[src/rtl/cordic_iter_ctrl.sv]
// cordic_iter_ctrl: CORDIC operation sequencer (load, ITER steps, optional scale, held result-valid).
// Define CORDIC_SCALE_EN to insert the one-cycle SCALE state with its scl strobe.
module cordic_iter_ctrl #(
  parameter int ITER  = 16,
  parameter int IDX_W = 5
) (
  input  logic             clk,
  input  logic             rst_n,
  input  logic             start,
  input  logic             mode,
  input  logic             clr,
  input  logic             d,
  input  logic             dn,
  input  logic             ack,
  output logic             busy,
  output logic             ld,
  output logic             en,
  output logic [IDX_W-1:0] idx,
  output logic             v,
  output logic             valid,
  output logic             err,
  output logic             scl
);
  typedef enum logic [2:0] {
    S_IDLE,
    S_LOAD,
    S_ITER,
`ifdef CORDIC_SCALE_EN
    S_SCALE,
`endif
    S_DONE
  } state_t;
  state_t state, nxt;
  logic accept, last;
  assign accept = state == S_IDLE && start && !clr;
  assign last   = idx == IDX_W'(ITER - 1);
  always_comb begin
    nxt = state;
    case (state)
      S_IDLE:  nxt = accept ? S_LOAD : S_IDLE;
      S_LOAD:  nxt = S_ITER;
`ifdef CORDIC_SCALE_EN
      S_ITER:  nxt = last ? S_SCALE : S_ITER;
      S_SCALE: nxt = S_DONE;
`else
      S_ITER:  nxt = last ? S_DONE : S_ITER;
`endif
      S_DONE:  nxt = ack ? S_IDLE : S_DONE;
      default: nxt = S_IDLE;
    endcase
    if (clr) nxt = S_IDLE;
  end
  // outputs are registered from the next state so they line up with it
  always_ff @(posedge clk or negedge rst_n) begin
    if (!rst_n) begin
      state <= S_IDLE;
      busy  <= 1'b0;
      ld    <= 1'b0;
      en    <= 1'b0;
      valid <= 1'b0;
      idx   <= '0;
      v     <= 1'b0;
      err   <= 1'b0;
    end else begin
      state <= nxt;
      busy  <= nxt != S_IDLE;
      ld    <= nxt == S_LOAD;
      en    <= nxt == S_ITER;
      valid <= nxt == S_DONE;
      idx   <= (state == S_ITER && nxt == S_ITER) ? idx + 1'b1 : '0;
      if (accept) begin
        v   <= mode;
        err <= 1'b0;
      end else if (en && d == dn) begin
        err <= 1'b1;
      end
    end
  end
`ifdef CORDIC_SCALE_EN
  always_ff @(posedge clk or negedge rst_n) begin
    if (!rst_n) scl <= 1'b0;
    else scl <= nxt == S_SCALE;
  end
`else
  assign scl = 1'b0;
`endif
endmodule
[config.mk]
export PLATFORM = asap7
export DESIGN_NAME = cordic_iter_ctrl
export DESIGN_NICKNAME = d
export VERILOG_FILES = /design/src/rtl/cordic_iter_ctrl.sv
export SDC_FILE = /design/constraint.sdc
export NUM_CORES = 1
export LEC_CHECK = 0
export BUFFER_PORTS_ARGS = -buffer_cell BUFx2_ASAP7_75t_R
export CAP_MARGIN = 0
export CORE_MARGIN = 1.5
export CORE_UTILIZATION = 50
export CORNER = TC
export CTS_CLUSTER_DIAMETER = 50
export DETAILED_ROUTE_END_ITERATION = 8
export GPL_TIMING_DRIVEN = 0
export HOLD_SLACK_MARGIN = 5.0
export PLACE_DENSITY = 0.76
export SKIP_CTS_REPAIR_TIMING = 1
export SYNTH_ARGS = -nofsm -noshare
export SYNTH_HDL_FRONTEND = slang
export SYNTH_SLANG_ARGS = --single-unit
[constraint.sdc]
# times in ps, capacitances in fF
create_clock -name clk -period 252 [get_ports clk]
set_input_delay 37.8 -clock clk [delete_from_list [all_inputs] [get_ports clk]]
set_output_delay 37.8 -clock clk [all_outputs]
set_load 10 [all_outputs]
==> flow_summary_export.csv, run 1 <==
group,metric,value,unit
global_routing,grt_pass1_wl,270,microns
global_routing,grt_max_degree,14,
timing,holdWs,8.64,ps
layout,n_antenna_cell,0,
timing,tightest_slew,58.5,ps
critical_path,path_buf_inv,2,
die,row_count,15,
die,die_h,7.21,microns
timing,skew,2.67,ps
die,die_w,7.21,microns
layout,multi_input_area,3.06,sq um
logic_synthesis,synth_top_area_cell,"DFFASRHQNx1",
die,initial_core_util,0.527,
critical_path,cp.required,214,ps
run,maxCapViolCount,0,
timing,rsz0062_at_grt,"false",
logic_synthesis,syn_avg_cell_area,0.143,sq um
layout,nets,106,
critical_path,path_delay_family,"flip-flops",
routing,drc,0,
status,outcome,"finished clean",
worst_hold_path,hold_path.class,"in -> async",
logic_synthesis,synthArstFlopShare,1.00,
logic_synthesis,ys_types,18,
layout,regArea,4.93,sq um
layout,drive_gt1_frac,0.381,
routing,dr.pass1.iters,4,
timing,fin_crit,219,ps
pwr,p_leak,7.55,nW
clocking,clock-sinks,13,
critical_path,crit_chain,"INVx1 -> BUFx2",
routing,viasPerCell,4.74,
timing,final-hold-violation-count,0,
timing,slew_headroom,0.817,
clocking,clkLatencyLatePin,41,ps
logic_synthesis,synth_top_area_frac,0.555,
place,place_ws,32.9,ps
routing,vias,602,
pwr,internal_power,0.0727,mW
clocking,cts_made_buffers,3,
logic_synthesis,ys_top_cells_by_count,"INVx1 (15), DFFASRHQNx1 (13), AND3x1 (5)",
logic_synthesis,synth_ff_type,"DFFASRHQNx1",
timing,period_share,0.871,
place,place_hpwl,137,microns
clocking,cts_htree_levels,1,
clocking,tritoncts,"built",
timing,setup_viol,0,
pwr,p_switching,0.0466,mW
critical_path,cp-start-kind,"flop",
logic_synthesis,synth.cell_area,8.88,sq um
layout,area_growth,34.7,%
die,ios,20,
logic_synthesis,yosysSeqAreaShare,0.555,
timing,fmax,4.56,GHz
layout,fill_cells,100,
pwr,clkPwrFrac,0.296,
pwr,peakVddDrop,0.00236,V
logic_synthesis,yosysMostFrequentCell,"INVx1",
die,die_area,52.0,sq um
logic_synthesis,ys_ff_latch,13,
critical_path,critPathArrivalTime,182,ps
clocking,cts_root_buffer,"BUFx2",
pwr,comb_power_share,0.306,
critical_path,reg2reg_depth,3,
timing,fin_ws,32.5,ps
routing,wl_per_cell,1.28,microns
clocking,clockBufferDepth,2,
clocking,clk_pin_slew,23,ps
critical_path,cp_slowest_stage_delay,77,ps
timing,tns,0,ps
pwr,swShare,0.391,
routing,antenna_left,0,
place,gp_routability_congestion,0.501,
critical_path,cp-end-kind,"output port",
critical_path,critPathMaxFanout,5,
place,port_buffers,18,
global_routing,grt_pass1_vias,646,
logic_synthesis,yosys_warnings,1,
routing,routed_wl,163,microns
logic_synthesis,syn_inst,62,
global_routing,grt_usage,0.0425,
die,core_area,16.8,sq um
timing,timing.final.max_slew_violations,0,
pwr,powerDensity,9990,nW/um^2
global_routing,grt_overflow,0,
routing,drt_iter0_markers,12,
pwr,p_total,0.119,mW
layout,final_util,0.710,
critical_path,timing.setup.critical_path_class,"reg -> out",
critical_path,worstSetupPathDepth,2,
pwr,p_seq_frac,0.398,
critical_path,slowest_stage,"DFFASRHQNx1",
logic_synthesis,synth_area_leaders,"DFFASRHQNx1 (56%), INVx1 (7.4%), AND3x1 (4.9%)",
## path summary, 6_finish.rpt
kind / slack (ps) / from / endpoint
min reg2reg: 66 / idx[4] / idx[4]
min: 9 / rst_n / idx[2]
max: 33 / idx[0] / idx[0]
min in group clk: 11 / clr / state[0]
max reg2reg: 35 / idx[0] / valid
max in group asynchronous: 224 / rst_n / v
## sequential cells by signal, indices dropped and copies added (netlist names)
register / count
idx: 5
state: 2
busy: 1
en: 1
err: 1
ld: 1
v: 1
valid: 1
## power by group through the flow
stage / sequential, mW / clock (mW) / combinational (mW)
4_1_cts: 0.0475 / 0.0356 / 0.0365
2_1_floorplan: 0.0483 / 0 / 0.0278
3_3_place_gp: 0.0486 / 0 / 0.0360
6_report: 0.0475 / 0.0353 / 0.0366
5_1_grt: 0.0478 / 0.0378 / 0.0380
3_5_place_dp: 0.0487 / 0 / 0.0364
## routing by layer
metal | share of wire | routed length (microns) | vias to the layer above | global-route usage
M1 | - | - | 247 | -
M2 | 0.33 | 53 | 316 | 0.0728
M3 | 0.54 | 88 | 25 | 0.0933
M4 | 0.061 | 10 | 14 | 0.0139
M5 | 0.061 | 10 | 0 | 0.0275
M6 | 0 | 0 | 0 | 0
M7 | 0 | 0 | - | 0
## logic make-up after synthesis
logic type / after synthesis / synth area share
AND/OR/NAND/NOR: 19 / 0.197
buffers and inverters: 17 / 0.0903
flip-flops: 13 / 0.555
AO/OA/AOI/OAI: 9 / 0.112
XOR/XNOR: 2 / 0.0361
other: 2 / 0.00985
## layout make-up
type,count,area share
Sequential cell,13,0.412
Multi-Input combinational cell,30,0.256
Timing Repair Buffer,19,0.116
Tap cell,30,0.0732
Inverter,15,0.0549
Tie cell,14,0.0512
Clock buffer,4,0.0244
Buffer,2,0.0122
## metrics by stage
stage / instances / area, sq um
after global routing: 127 / 12.0
after CTS: 126 / 11.9
after detailed placement: 122 / 11.6
final: 127 / 12.0
after global placement: 122 / 11.6
after floorplan: 74 / 9.40
## placed cells by master (no fill, tap or decap), drive strengths merged
| master | n |
|---|---|
| AND4 | 1 |
| BUF | 25 |
| INV | 15 |
| OR4 | 3 |
| AND2 | 4 |
| TIELO | 1 |
| AOI21 | 2 |
| NAND2 | 2 |
| AO21 | 2 |
| XOR2 | 2 |
| OA21 | 4 |
| NOR2 | 2 |
| AOI211 | 1 |
| OR3 | 2 |
| AND3 | 5 |
| DFFASRHQN | 13 |
| TIEHI | 13 |
## worst register-to-register path: stages, from the launching register on
cell	delay, ps
DFFASRHQNx1	77
OR4x1	51
OR4x2	53
AOI211x1	18
Power figures use the tool's default switching activity.
==> run 2, diff against run 1 <==
--- a/config.mk
+++ b/config.mk
@@ -15,6 +15,7 @@
 export GPL_TIMING_DRIVEN = 0
 export HOLD_SLACK_MARGIN = 5.0
 export PLACE_DENSITY = 0.76
+export SETUP_SLACK_MARGIN = 50.0
 export SKIP_CTS_REPAIR_TIMING = 1
 export SYNTH_ARGS = -nofsm -noshare
 export SYNTH_HDL_FRONTEND = slang
==> run 2 against run 1 <==
Final cell count up 2.4%. Via count up 4.2%. Critical path type is now reg -> reg. Core utilization up 2.6 points. Hold slack better by 0.52 ps. Critical endpoint is now valid. Sequential power about the same. Sequential share of layout area down 1.5 points. Wire length down 6.1%. Maximum frequency up 7.6%. Global-route usage down 0.38 points. Non-clock buffer count up 3. Worst setup slack better by 16 ps. Highest routed layer unchanged. Critical path depth up 1.
==> flow_summary_export.csv, run 2 (synthesis gave the netlist of run 1 again) <==
group,metric,value,unit
die,initial_core_util,0.527,
layout,fill_cells,84,
layout,top_regs,"idx x5, state x2",
clocking,cts_htree_levels,1,
timing,fin_crit,204,ps
die,die_h,7.21,microns
critical_path,cp-end-kind,"flop",
routing,drt_iter0_markers,7,
status,outcome,"finished clean",
pwr,peakVddDrop,0.00297,V
run,maxCapViolCount,0,
layout,final_cell_mix,"BUFx2 (21), INVx1 (15), DFFASRHQNx1 (13), TIEHIx1 (13)",
layout,drive_gt1_frac,0.400,
die,ios,20,
place,dp.cells,122,
layout,nets,109,
layout,final_common_cell,"BUFx2",
clocking,clockBufferDepth,2,
global_routing,grt_max_degree,14,
timing,timing.final.max_slew_violations,0,
timing,tns,0,ps
die,core_area,16.8,sq um
routing,wl_per_cell,1.18,microns
layout,largest_reg_flops,5,
global_routing,grt_overflow,0,
routing,dr.pass1.iters,2,
routing,vias,627,
timing,holdWs,9.16,ps
place,port_buffers,18,
timing,tightest_slew,57.5,ps
critical_path,critPathMaxFanout,4,
timing,period_share,0.809,
die,die_w,7.21,microns
clocking,clock-sinks,13,
place,place_hpwl,126,microns
clocking,clkLatencyLatePin,41,ps
critical_path,r2r-start,"idx[1]",
clocking,clk_pin_slew,23,ps
layout,n_antenna_cell,0,
die,die_area,52.0,sq um
place,gp_routability_congestion,0.493,
timing,final-hold-violation-count,0,
timing,rsz0062_at_grt,"true",
die,row_count,15,
routing,antenna_left,0,
critical_path,cp.required,275,ps
pwr,powerDensity,9620,nW/um^2
pwr,p_total,0.119,mW
critical_path,critPathArrivalTime,227,ps
clocking,cts_root_buffer,"BUFx2",
global_routing,grt_pass1_wl,238,microns
routing,drc,0,
routing,viasPerCell,4.82,
pwr,p_leak,8.82,nW
timing,setup_viol,0,
layout,largest-register,"idx",
timing,skew,2.49,ps
worst_hold_path,hold_path.class,"in -> async",
layout,instances_no_fill,130,
layout,area_growth,39.6,%
global_routing,grt_usage,0.0387,
critical_path,cp-start-kind,"flop",
global_routing,grt_pass1_vias,555,
timing,slew_headroom,0.820,
clocking,cts_made_buffers,3,
critical_path,timing.setup.critical_path_class,"reg -> reg",
clocking,tritoncts,"built",
timing,fmax,4.90,GHz
routing,routed_wl,153,microns
critical_path,setup.worst_path.start,"idx[1]",
==> run 2: changes by cell type in the layout (fill, tap and decap cells not counted) <==
cell,change
BUFx2,-4
BUFx3,+5
BUFx6f,+2
==> run 2: path summary, 6_finish.rpt <==
kind	cells after the start	to	slack, ps
setup / recovery	3	valid	48
hold / removal	2	err	9
setup reg to reg	3	valid	48
hold reg to reg	2	idx[4]	66
max in group asynchronous	2	idx[1]	225
min in group clk	2	state[0]	9
==> run 2: power by group <==
part | leakage (nW) | internal (mW) | switching, mW | total, mW
clock | 0.273 | 0.0161 | 0.0188 | 0.0349
sequential | 1.98 | 0.0445 | 0.00279 | 0.0473
combinational | 6.56 | 0.0125 | 0.0245 | 0.0370
total | 8.82 | 0.0731 | 0.0461 | 0.119
==> run 2: cell type report <==
class                   instances  area [sq um]  area share
plain buffers                   2         0.146      0.0118
multi-input cells              30          3.06       0.247
tie cells                      14         0.612      0.0494
flip-flops and latches         13          4.93       0.398
repair buffers                 22          1.82       0.147
inverters                      15         0.656      0.0529
clock buffers                   4         0.292      0.0235
well taps                      30         0.875      0.0706
==> run 2: layer usage <==
metal | vias up | global-route usage | wire (microns)
M1 | 253 | - | -
M2 | 314 | 0.0726 | 50
M3 | 45 | 0.0690 | 71
M4 | 15 | 0.0147 | 14
M5 | 0 | 0.0366 | 17
M6 | 0 | 0 | 0
M7 | - | 0 | 0
==> run 2: metrics by stage <==
step | worst slack [ps] | util | cell area [sq um]
2_1_floorplan | 44.9 | - | 9.40
3_3_place_gp | 38.8 | 0.688 | 11.6
3_5_place_dp | 38.3 | 0.688 | 11.6
4_1_cts | 35.1 | 0.706 | 11.9
5_1_grt | 42.6 | 0.736 | 12.4
6_report | 48.1 | 0.736 | 12.4
==> run 2: worst max-delay path, stage by stage (launching register included) <==
cell and delay (ps):
DFFASRHQNx1 72, OR4x1 49, OR4x2 49, AOI211x1 17
==> run 3, diff against run 2 <==
==> constraint.sdc (replaced) <==
# times in ps, capacitances in fF
create_clock -name clk -period 190 [get_ports clk]
set_input_delay 28.5 -clock clk [delete_from_list [all_inputs] [get_ports clk]]
set_output_delay 28.5 -clock clk [all_outputs]
set_load 10 [all_outputs]
==> run 3 against run 2 <==
The flow now finishes with violations (negative setup slack). Core utilization is 7.7 points higher. Via count is 6.2% higher. Critical path depth stayed put. Sequential power is 33% higher. Global-route usage is 0.084 points lower. Count of clock-buffer cells in the layout stayed put. Hold slack better by 2.6 ps. Clock skew is 0.48 ps higher. Highest routed layer unchanged.
==> flow_summary_export.csv, run 3 (synthesis gave the netlist of run 1 again) <==
group,metric,value,unit
layout,nets,113,
worst_hold_path,min_from,"start",
die,row_count,15,
critical_path,critPathArrivalTime,226,ps
global_routing,grt_max_degree,14,
routing,antenna_left,0,
die,die_h,7.21,microns
layout,largest-register,"idx",
timing,period_share,1.06,
pwr,p_leak,11.8,nW
routing,drc,0,
timing,fin_crit,201,ps
global_routing,grt_pass1_wl,245,microns
place,gp_routability_congestion,0.503,
clocking,clockBufferDepth,2,
layout,final_cell_mix,"BUFx2 (15), DFFASRHQNx1 (13), TIEHIx1 (13)",
worst_hold_path,hold_path.class,"in -> reg",
critical_path,r2r-start,"idx[1]",
global_routing,grt_overflow,0,
run,maxCapViolCount,0,
routing,wl_per_cell,1.23,microns
clocking,clkLatencyLatePin,41,ps
status,violations,"negative setup slack",
critical_path,reg2reg_slack,-11,ps
clocking,clk_pin_slew,24,ps
place,place_hpwl,125,microns
timing,tns,-43.9,ps
timing,fmax,4.98,GHz
pwr,powerDensity,12400,nW/um^2
clocking,cts_made_buffers,3,
routing,drt_iter0_markers,9,
layout,drive_gt1_frac,0.462,
routing,dr.pass1.iters,2,
timing,final-hold-violation-count,0,
global_routing,grt_usage,0.0378,
timing,tightest_slew,61.7,ps
critical_path,cp-end-kind,"flop",
die,die_area,52.0,sq um
clocking,cts_root_buffer,"BUFx2",
critical_path,critPathMaxFanout,4,
timing,setup_viol,7,
critical_path,regToRegEndpoint,"valid",
critical_path,cp-start-kind,"flop",
pwr,peakVddDrop,0.00348,V
routing,routed_wl,165,microns
routing,vias,666,
timing,rsz0062_at_grt,"true",
timing,timing.final.max_slew_violations,0,
layout,top_regs,"idx x5, state x2",
pwr,p_total,0.170,mW
die,initial_core_util,0.527,
critical_path,reg2reg_depth,3,
timing,skew,2.97,ps
place,port_buffers,18,
clocking,tritoncts,"built",
layout,area_growth,54.2,%
die,die_w,7.21,microns
worst_hold_path,hold_path_end,"busy",
worst_hold_path,hold_depth,2,
timing,slew_headroom,0.807,
layout,n_antenna_cell,0,
die,ios,20,
timing,fin_ws,-10.7,ps
routing,viasPerCell,4.97,
global_routing,grt_pass1_vias,576,
clocking,cts_htree_levels,1,
layout,largest_reg_flops,5,
clocking,clock-sinks,13,
layout,final_common_cell,"BUFx2",
status,outcome,"finished, violations left",
critical_path,cp.required,216,ps
die,core_area,16.8,sq um
critical_path,timing.setup.critical_path_class,"reg -> reg",
-- run 3: cell types whose count changed in the layout (fill, tap and decap cells not counted) --
cell	change
AND2x4	+2
BUFx2	-6
AND3x4	+1
AND3x1	-1
INVx1	-3
AND2x2	-2
INVx2	+3
BUFx6f	+10
-- run 3: how the worst max path moves through the flow --
| stage | endpoint | start | slack [ps] | cells after the start |
|---|---|---|---|---|
| after detailed placement | valid | idx[0] | -22 | 3 |
| after floorplan | valid | idx[0] | -16 | 3 |
| after CTS | valid | idx[0] | -19 | 3 |
| after global placement | valid | idx[0] | -22 | 3 |
| final | valid | idx[1] | -11 | 3 |
| after global routing | valid | idx[1] | -13 | 3 |
-- run 3: power by group --
part / switching [mW] / leakage [nW] / internal (mW)
clock network: 0.0253 / 0.273 / 0.0214
registers: 0.00400 / 1.98 / 0.0590
logic: 0.0347 / 9.53 / 0.0255
total: 0.0639 / 11.8 / 0.106
-- run 3: metal layers --
metal / wire length, microns / GRT usage
M2: 65 / 0.0764
M3: 81 / 0.0721
M4: 8 / 0.00900
M5: 9 / 0.0291
M6: 0 / 0
M7: 0 / 0
-- run 3: through the flow --
stage	cell area [sq um]	instances	setup slack, ps	utilization	hold slack (ps)
floorplan	9.48	74	-15.8	-	7.34
global placement	11.7	122	-22.3	0.693	34.3
detailed placement	11.7	122	-22.5	0.693	34.9
CTS	12.0	126	-18.6	0.710	-14.3
global route	13.7	134	-13.3	0.813	9.47
finish	13.7	134	-10.7	0.813	11.8
-- run 3: final cells by class --
class,count,area (sq um)
Tap cell,30,0.875
Tie cell,14,0.612
Sequential cell,13,4.93
Inverter,15,0.700
Buffer,2,0.160
Clock buffer,4,0.292
Multi-Input combinational cell,30,3.30
Timing Repair Buffer,26,2.83
Fill cell,73,3.15
-- run 3: worst max-delay path: stages (launching register included) --
cell and delay (ps):
DFFASRHQNx1 74, OR4x1 47, OR4x2 48, AOI211x1 17
